## src/rtl/ddr_burst_reader.sv

```systemverilog
// DDR burst read initiator feeding a first-word-fall-through FIFO; optional abort via DDR_BURST_READER_ABORT_EN.
// Latency: first out_valid one cycle after the first rvalid beat; done one cycle after the last word handshake.
// Backpressure: a burst is issued only when the FIFO can hold all of it; a stalled out_ready holds the FSM in PLAN.

module ddr_burst_reader_fifo #(
  parameter int WIDTH = 32,
  parameter int DEPTH = 64,
  localparam int AW = $clog2(DEPTH)
) (
  input  logic             clk,
  input  logic             reset,
  input  logic             clear,
  input  logic             push,
  input  logic [WIDTH-1:0] push_data,
  input  logic             pop,
  output logic [WIDTH-1:0] head,
  output logic             empty,
  output logic [AW:0]      count,
  output logic             overflow
);
  logic [WIDTH-1:0] mem [DEPTH];
  logic [AW-1:0]    wr_ptr;
  logic [AW-1:0]    rd_ptr;
  logic             full;
  logic             do_push;
  logic             do_pop;

  assign empty    = (count == '0);
  assign full     = (count == (AW+1)'(DEPTH));
  assign do_pop   = pop && !empty;
  // A pop in the same cycle frees the slot the push lands in.
  assign do_push  = push && (!full || do_pop);
  assign overflow = push && full && !do_pop;
  assign head     = mem[rd_ptr];

  always_ff @(posedge clk or posedge reset) begin
    if (reset) begin
      wr_ptr <= '0;
      rd_ptr <= '0;
      count  <= '0;
    end else if (clear) begin
      wr_ptr <= '0;
      rd_ptr <= '0;
      count  <= '0;
    end else begin
      if (do_push) wr_ptr <= wr_ptr + 1'b1;
      if (do_pop)  rd_ptr <= rd_ptr + 1'b1;
      count <= count + (AW+1)'(do_push) - (AW+1)'(do_pop);
    end
  end

  always_ff @(posedge clk) begin
    if (do_push) mem[wr_ptr] <= push_data;
  end
endmodule

module ddr_burst_reader #(
  parameter int         ADDR_BITS  = 26,
  parameter int         COL_BITS   = 11,
  parameter int         MAX_BURST  = 16,
  parameter int         FIFO_DEPTH = 64,
  parameter logic [1:0] RD_ID      = 2'd1
) (
  input  logic                 clk,
  input  logic                 reset,
`ifdef DDR_BURST_READER_ABORT_EN
  input  logic                 abort,
`endif
  input  logic                 start,
  input  logic [ADDR_BITS-1:0] base_addr,
  input  logic [19:0]          word_count,
  output logic                 busy,
  output logic                 done,
  output logic                 err,
  output logic                 arw_valid,
  input  logic                 arw_ready,
  output logic [ADDR_BITS-1:0] arw_addr,
  output logic [7:0]           arw_len,
  output logic                 arw_write,
  output logic [1:0]           arw_id,
  output logic [2:0]           arw_size,
  output logic [1:0]           arw_burst,
  input  logic                 rvalid,
  output logic                 rready,
  input  logic                 rlast,
  input  logic [31:0]          rdata,
  input  logic [1:0]           rid,
  output logic                 out_valid,
  input  logic                 out_ready,
  output logic [31:0]          out_data
);
  localparam int CW        = $clog2(FIFO_DEPTH) + 1;
  localparam int ROW_WORDS = 1 << (COL_BITS - 1);

  localparam logic [2:0] S_IDLE  = 3'd0;
  localparam logic [2:0] S_PLAN  = 3'd1;
  localparam logic [2:0] S_ISSUE = 3'd2;
  localparam logic [2:0] S_RECV  = 3'd3;
  localparam logic [2:0] S_DRAIN = 3'd4;
  localparam logic [2:0] S_FLUSH = 3'd5;

  logic [2:0]           state;
  logic [ADDR_BITS-1:0] addr;
  logic [19:0]          remaining;
  logic [8:0]           len_q;
  logic [20:0]          row_left;
  logic [20:0]          plan_len;
  logic [20:0]          fifo_free;
  logic [CW-1:0]        fifo_count;
  logic [31:0]          fifo_head;
  logic                 fifo_empty;
  logic                 fifo_push;
  logic                 fifo_pop;
  logic                 fifo_clear;
  logic                 fifo_overflow;
  logic                 abort_req;
  logic                 abort_pend;
  logic                 unused_addr_lsbs;

  assign unused_addr_lsbs = &{1'b0, base_addr[1:0]};

`ifdef DDR_BURST_READER_ABORT_EN
  assign abort_req = abort;
`else
  assign abort_req = 1'b0;
`endif

  assign arw_write = 1'b0;
  assign arw_id    = RD_ID;
  assign arw_size  = 3'b010;
  assign arw_burst = 2'b01;
  assign rready    = 1'b1;

  assign busy       = (state != S_IDLE);
  assign arw_valid  = (state == S_ISSUE);
  assign done       = ((state == S_DRAIN) && fifo_empty) || (state == S_FLUSH);
  assign out_valid  = !fifo_empty && (state != S_FLUSH);
  assign out_data   = fifo_head;
  assign fifo_pop   = out_valid && out_ready;
  assign fifo_push  = (state == S_RECV) && rvalid;
  assign fifo_clear = (state == S_FLUSH);

  // Burst length is capped by MAX_BURST, words left, and words left in the current DDR row.
  assign row_left  = 21'(ROW_WORDS) - 21'(addr[COL_BITS:2]);
  assign fifo_free = 21'(FIFO_DEPTH) - 21'(fifo_count);

  always_comb begin
    plan_len = 21'(MAX_BURST);
    if (21'(remaining) < plan_len) plan_len = 21'(remaining);
    if (row_left < plan_len)       plan_len = row_left;
  end

  always_ff @(posedge clk or posedge reset) begin
    if (reset) begin
      state      <= S_IDLE;
      addr       <= '0;
      remaining  <= '0;
      len_q      <= '0;
      arw_addr   <= '0;
      arw_len    <= '0;
      err        <= 1'b0;
      abort_pend <= 1'b0;
    end else begin
      if ((fifo_push && (rid != RD_ID)) || fifo_overflow) err <= 1'b1;
      case (state)
        S_IDLE: begin
          if (start) begin
            addr       <= {base_addr[ADDR_BITS-1:2], 2'b00};
            remaining  <= word_count;
            abort_pend <= 1'b0;
            state      <= S_PLAN;
          end
        end
        S_PLAN: begin
          if (abort_req) begin
            state <= S_FLUSH;
          end else if (remaining == '0) begin
            state <= S_DRAIN;
          end else if (fifo_free >= plan_len) begin
            len_q    <= plan_len[8:0];
            arw_addr <= addr;
            arw_len  <= 8'(plan_len - 21'd1);
            state    <= S_ISSUE;
          end
        end
        S_ISSUE: begin
          // Once the controller accepts, the burst must be received even if aborting.
          if (arw_ready) begin
            addr       <= addr + ADDR_BITS'({len_q, 2'b00});
            remaining  <= remaining - 20'(len_q);
            abort_pend <= abort_req;
            state      <= S_RECV;
          end else if (abort_req) begin
            state <= S_FLUSH;
          end
        end
        S_RECV: begin
          if (abort_req) abort_pend <= 1'b1;
          if (rvalid && rlast) state <= (abort_pend || abort_req) ? S_FLUSH : S_PLAN;
        end
        S_DRAIN: begin
          if (fifo_empty) state <= S_IDLE;
        end
        S_FLUSH: begin
          state <= S_IDLE;
        end
        default: begin
          state <= S_IDLE;
        end
      endcase
    end
  end

  ddr_burst_reader_fifo #(
    .WIDTH (32),
    .DEPTH (FIFO_DEPTH)
  ) u_fifo (
    .clk       (clk),
    .reset     (reset),
    .clear     (fifo_clear),
    .push      (fifo_push),
    .push_data (rdata),
    .pop       (fifo_pop),
    .head      (fifo_head),
    .empty     (fifo_empty),
    .count     (fifo_count),
    .overflow  (fifo_overflow)
  );
endmodule

```

## config.mk

```make
export PLATFORM = asap7
export DESIGN_NAME = ddr_burst_reader
export DESIGN_NICKNAME = d
export VERILOG_FILES = /design/src/rtl/ddr_burst_reader.sv
export SDC_FILE = /design/constraint.sdc
export NUM_CORES = 2
export LEC_CHECK = 0
export BUFFER_PORTS_ARGS = -buffer_cell BUFx2_ASAP7_75t_R
export CORE_MARGIN = 3
export CORE_UTILIZATION = 65
export CORNER = TC
export CTS_BUF_LIST = BUFx4_ASAP7_75t_R BUFx8_ASAP7_75t_R BUFx16f_ASAP7_75t_R
export DETAILED_ROUTE_END_ITERATION = 8
export PLACE_DENSITY = 0.89
export SLEW_MARGIN = 10
export SYNTH_ARGS = -nofsm -noshare
export SYNTH_HDL_FRONTEND = slang
export SYNTH_SLANG_ARGS = --single-unit
```

## constraint.sdc

```tcl
# times in ps, capacitances in fF
create_clock -name clk -period 950 [get_ports clk]
set_clock_uncertainty 15 [all_clocks]
set_input_delay 142.5 -clock clk [delete_from_list [all_inputs] [get_ports clk]]
set_output_delay 142.5 -clock clk [all_outputs]
set_load 0.5 [all_outputs]
```

* Word level (Yosys, flattened, before mapping)
Memory sizes are Yosys's and may differ from the RTL's.
Cells that the tools add are included.
** Word-level totals
- Memory bits (writable) :: 2048
- Register bits :: 113
- Memories :: 1
- Bits of input ports :: 87
- Output and inout port bits :: 80
** Memory list
- u_fifo.mem :: depth 64, width 32, read ports 1, clocked after memory_dff 0, wr ports 1, line 21 : logic [WIDTH-1:0] mem [DEPTH];
** Operators by class
- Magnitude comparators :: 3
- Add/subtract/negate cells :: 9
- Muxes and demuxes :: 26
- Reductions and logical operators :: 26
- Equal/unequal tests :: 13
- Bitwise logic cells :: 1
** Operator list (count)
- 20-bit 2-to-1 mux :: 3
- 26-bit 2-to-1 mux :: 2
- 26-bit one-hot mux with 2 select lines :: 1
- 20-bit one-hot mux with 2 select lines :: 1
- 26-bit by 11-bit adder with 26-bit output :: 1
- 6-bit 2-to-1 mux :: 4
- 21-bit greater-or-equal comparator :: 1
- 21-bit by 20-bit < comparator with 1-bit output :: 1
- 21-bit 2-to-1 mux :: 1
- 3-bit 2-to-1 mux :: 7
- 20-bit zero test :: 1
- 20-bit by 5-bit < comparator with 1-bit output, second input constant :: 1
- 20-bit by 9-bit subtractor with 20-bit output :: 1
- 3-bit one-hot mux with 5 select lines :: 1
- 6-bit by 1-bit adder with 6-bit output, second input constant :: 2
- 11-bit by 10-bit subtractor with 12-bit output, first input constant :: 1
- 1-bit logical AND :: 10
- 7-bit by 7-bit subtractor with 8-bit output, first input constant :: 1
- 8-bit by 1-bit subtractor with 8-bit output, second input constant :: 1
- 7-bit by 1-bit adder with 7-bit output :: 1
- 7-bit equality test, second input constant :: 1
- 7-bit zero test :: 1
- 7-bit 2-to-1 mux :: 1
- 7-bit by 1-bit subtractor with 7-bit output :: 1
- other kinds (16) :: 32

* Longest topological paths before layout
- Depth after elaboration :: 10
- Depth in mapped cells :: 18
- Depth with buffers taken out :: 17

* Hierarchy
From an unflattened synthesis, not the netlist that was laid out.
** Unflattened totals
- Cell total of the unflattened synthesis :: 11282
- Area total of the unflattened synthesis :: 1462.870 µm²
** By module, submodules not included
- ddr_burst_reader_fifo :: instances 1, cells each 10656, area an instance 1380.799 µm²
- ddr_burst_reader :: instances 1, cells each 626, area an instance 82.071 µm²

* Least setup slack after synthesis
No wires, ideal clock.
- Kind :: flip-flop to flip-flop
- Start :: register addr[3]
- End :: register addr[25]
- Buffers on the path :: 0
- Data arrival time :: 572.5 ps
- Stages on the path, launching flop included :: 18
- Required time :: 927.3 ps
- Setup time :: 7.7 ps
- Clock period less this slack :: 595.2 ps
- Setup slack :: 354.8 ps
- Cell sequence :: DFFASRHQNx1 > INVx1 > FAx1 > INVx1 > FAx1 > INVx1 > FAx1 > MAJx2 > OR3x1 > OR2x2 > OR3x1 > OR4x1 > OR4x1 > OR2x2 > OR4x1 > OR2x2 > OAI22x1 > AOI22x1
** On the way
- Cells in the longest elaborated chain, start to end :: 3
** Ends and longest elaborated chain
- start: declaration :: line 103 : logic [ADDR_BITS-1:0] addr;
- start signal: assignment :: line 168 : addr <= {base_addr[ADDR_BITS-1:2], 2'b00};
- start signal: assignment :: line 189 : addr <= addr + ADDR_BITS'({len_q, 2'b00});
- 26-bit by 11-bit adder with 26-bit output :: line 189
- 26-bit 2-to-1 mux :: line 188 : if (arw_ready) begin
- 26-bit one-hot mux with 2 select lines :: line 165 : case (state)
Every way passes these cells. The select of a mux whose other input is x is not followed.
A chain may end at the register's enable or synchronous reset.

* Worst setup path in the final report
- Start :: register u_fifo.rd_ptr[1]
- End :: output out_data[1]
** On the way
- Cells in the longest elaborated chain, start to end :: 1
** Ends and longest elaborated chain
- start: declaration :: line 23 : logic [AW-1:0] rd_ptr;
- start signal: assignment :: line 47 : if (do_pop) rd_ptr <= rd_ptr + 1'b1;
- memory read 64 x 32 bit
- end: declaration :: line 90 : output logic [31:0] out_data
Every way passes these cells.

==> out/results.ini <==
[synthesis]
ys_async_sr_fraction = 0.0470
netlist_area_mm2 = 0.00147
ys_ff_latch = 2149
yosysTopAreaCell = DFFHQNx1
synth_comb_area_leader = compound AO/OA/AOI/OAI gates
synth_ff_type = DFFHQNx1
syn_inst = 11900
synth_area_per_cell_um2 = 0.124
seq_area_frac_synth = 0.431
synthSimpleGateAreaFrac = 0.225
synthAdderAreaFrac = 0.00142
synth_warnings = 1
synth.area.top_cells = DFFHQNx1 (40%), AO21x1 (13%), NOR2x1 (12%)
synth_top_area_frac = 0.405
synthXorXnorAreaFrac = 0.00207
synth_compound_area_frac = 0.253
yosys.cell_types.count = 39

[routing]
drt-pass1-iter-count = 5
wirelength_mm = 32.7
final_antenna_net_count = 0
wire_per_inst_um = 2.78
drtIter0Drc = 2931
avgViaCountPerCell = 8.52
drc = 0
num_vias = 100000

[clocking]
cts_buffers = 111
cts_tree = built
cts_root_buf = BUFx16f
clock_latency_ps = 105
path_clk_slew_ps = 22
clock_path_buffers = 3
cts_setup_buffers = 0
cts_sinks = 2149
post_cts_resized = 0
htreeDepth = 3
cts-hold-fix-buffers = 0

[worst_hold_path]
holdPathStages = 3
hold_path_end = remaining[5]
worst_hold_path_type = in -> reg
worstHoldStart = word_count[5]

[timing]
finalCriticalPeriod_ps = 926
worstMarginPinSlew_ps = 484
fin_crit_sh = 0.974
timing.final.ws_setup_ps = 24.2
hold_ws_ps = 41.8
drv_slew = 118
setup_violations = 0
hold_violations = 0
slew_headroom = -0.512
rsz0062_at_grt = no
fmax_mhz = 1080
final.setup.tns_ps = 0

[worst_setup_path]
r2r_end = u_fifo.mem[27][4]
crit_path_start = u_fifo.rd_ptr[1]
path_max_fanout = 130
arrival_ps = 768
regToRegSetupSlack_ps = 205
crit_path_start_kind = flip-flop
endpoint_kind = primary output
worstSetupPathType = reg -> out
cp_data_required_time_ps = 793
ff2ff_path_depth = 11
reg2reg_from = state[1]

[power]
p_int_mw = 6.98
power.density_mw_per_mm2 = 7130
p_clk_frac = 0.183
power.share.switching = 0.342
power_switching_mw = 3.62
power.leakage_nw = 1300
fin_total_pwr_mw = 10.6
p_comb_frac = 0.411
p_seq_frac = 0.406
peakVddDrop_v = 0.00540

[placed_design]
portBuffers = 153
place_congestion = 0.595
hpwl_mm = 19.4
place_ws_ps = 196

[floorplanning]
core_mm2 = 0.00225
ios = 167
num_rows = 175
die_height_um = 53.6
die_w_um = 53.6
dieArea_mm2 = 0.00288
start_util = 0.656

[layout]
n_fill_cell = 10100
final_layout_size_suffix_gt1_frac = 0.177
multi_input_area_um2 = 710
diodes = 0
utilization = 0.662
syn2layout_area_growth_pct = 0.936
seq_area_um2 = 635
final_nets = 11300

[flow_run]
cap_viol_max_count = 0

[run_status]
violations = slew limit
run_status = complete, but fails checks

[global_routing]
grt_overflow = 0
grt_pass1_vias = 89500
grt_pass1_wl_mm = 49.0
track_usage = 0.130
grt_start_max_net_pins = 142

## stage by stage
stage	instances	instance area, um2
2_1_floorplan	12000	1480
4_1_cts	11800	1490
5_1_grt	11800	1490
3_5_place_dp	11600	1440
3_3_place_gp	11600	1440
6_report	11800	1490
## cells by family (layout without fill, tap and decap cells)
family	after synthesis	in the layout
AO/OA/AOI/OAI	3733	3733
buffers and inverters	2169	1537
flip-flops	2149	2149
XOR/XNOR	19	19
AND/OR/NAND/NOR	3780	3780
other	2	112
adder cells (fa/ha/maj)	11	11
## flip-flops by register name (all words and copies together) (netlist names)
| register | count |
|---|---|
| remaining | 20 |
| u_fifo.wr_ptr | 6 |
| state | 3 |
| u_fifo.rd_ptr | 6 |
| u_fifo.mem | 2048 |
| len_q | 5 |
| u_fifo.count | 7 |
| addr | 24 |
| err | 1 |
| arw_addr | 24 |
| arw_len | 5 |
## worst max-delay path by stage
| stage | endpoint | cells past startpoint |
|---|---|---|
| 2_1_floorplan | addr[25] | 17 |
| 3_3_place_gp | out_data[28] | 9 |
| 3_5_place_dp | out_data[8] | 9 |
| 4_1_cts | out_data[8] | 9 |
| 5_1_grt | out_data[29] | 10 |
| 6_report | out_data[1] | 8 |
## synthesized netlist by cell type, types with 3 or more instances
cell type and count:
AO221x1 55, NAND3x1 3, OAI21x1 151, DFFASRHQNx1 101, AO21x1 2175, AOI21x1 39
INVx1 1004, AND2x2 117, AND4x1 21, OR2x2 119, OA22x2 4, OR4x1 71
OA211x2 925, OAI22x1 6, XNOR2x2 17, NAND2x1 1011, OA21x2 283, DFFHQNx1 2048
AND3x1 168, BUFx2 1154, AOI22x1 21, OR3x1 282, BUFx3 9, AO22x1 6
AND5x1 4, NOR2x1 1981, AOI211x1 32, AO32x1 32, FAx1 9
## worst max-delay path, cell delays in order (launching register included)
cell         delay [ps]
DFFASRHQNx1         134
BUFx6f               57
OA211x2             137
OR3x1                32
AND3x1               18
AO221x1              42
OA211x2              43
AO21x1               36
BUFx2                27
## layout make-up
cell class / instances / share of cell area
multi-input cells: 7543 / 0.477
flip-flops and latches: 2149 / 0.427
inverters: 1005 / 0.0297
clock buffers: 149 / 0.0289
repair buffers: 327 / 0.0219
well taps: 438 / 0.00858
clock inverters: 56 / 0.00367
tie cells: 112 / 0.00329
## power groups by stage
stage | logic [mW] | registers [mW] | clock network [mW]
after floorplan | 3.73 | 4.32 | 0
after global placement | 4.22 | 4.38 | 0
after detailed placement | 4.27 | 4.40 | 0
after CTS | 4.29 | 4.31 | 1.93
after global routing | 4.52 | 4.33 | 2.00
final | 4.37 | 4.31 | 1.94
## metal layers
layer,GRT usage,part of all wire,vias up,wire length [um]
M5,0.0209,0.024,19,776
M4,0.0361,0.16,619,5150
M7,0.000610,0.00058,-,19
M3,0.280,0.50,7663,16400
M1,-,-,37700,-
M6,0,0.00040,4,13
M2,0.290,0.32,54300,10300
## cells in the final DEF, fill, tap and decap left out, types with 11 or more instances in the layout
cell and count:
AO221x1 55, OA21x2 283, INVx2 28, INVx3 16, OR2x2 119, BUFx10 13, BUFx3 96, NAND2x1 1011
TIEHIx1 105, BUFx2 153, OA211x2 925, INVx1 1000, BUFx16f 122, AOI21x1 39, AO32x1 32, BUFx8 16
BUFx4 11, DFFHQNx1 2048, NOR2x1 1981, BUFx6f 62, XNOR2x2 17, AOI22x1 21, OR3x1 282, AND4x1 21
AO21x1 2175, OR4x1 71, AND2x2 117, AND3x1 168, DFFASRHQNx1 101, OAI21x1 151, AOI211x1 32
No activity file was read; power rests on OpenSTA's default activity.
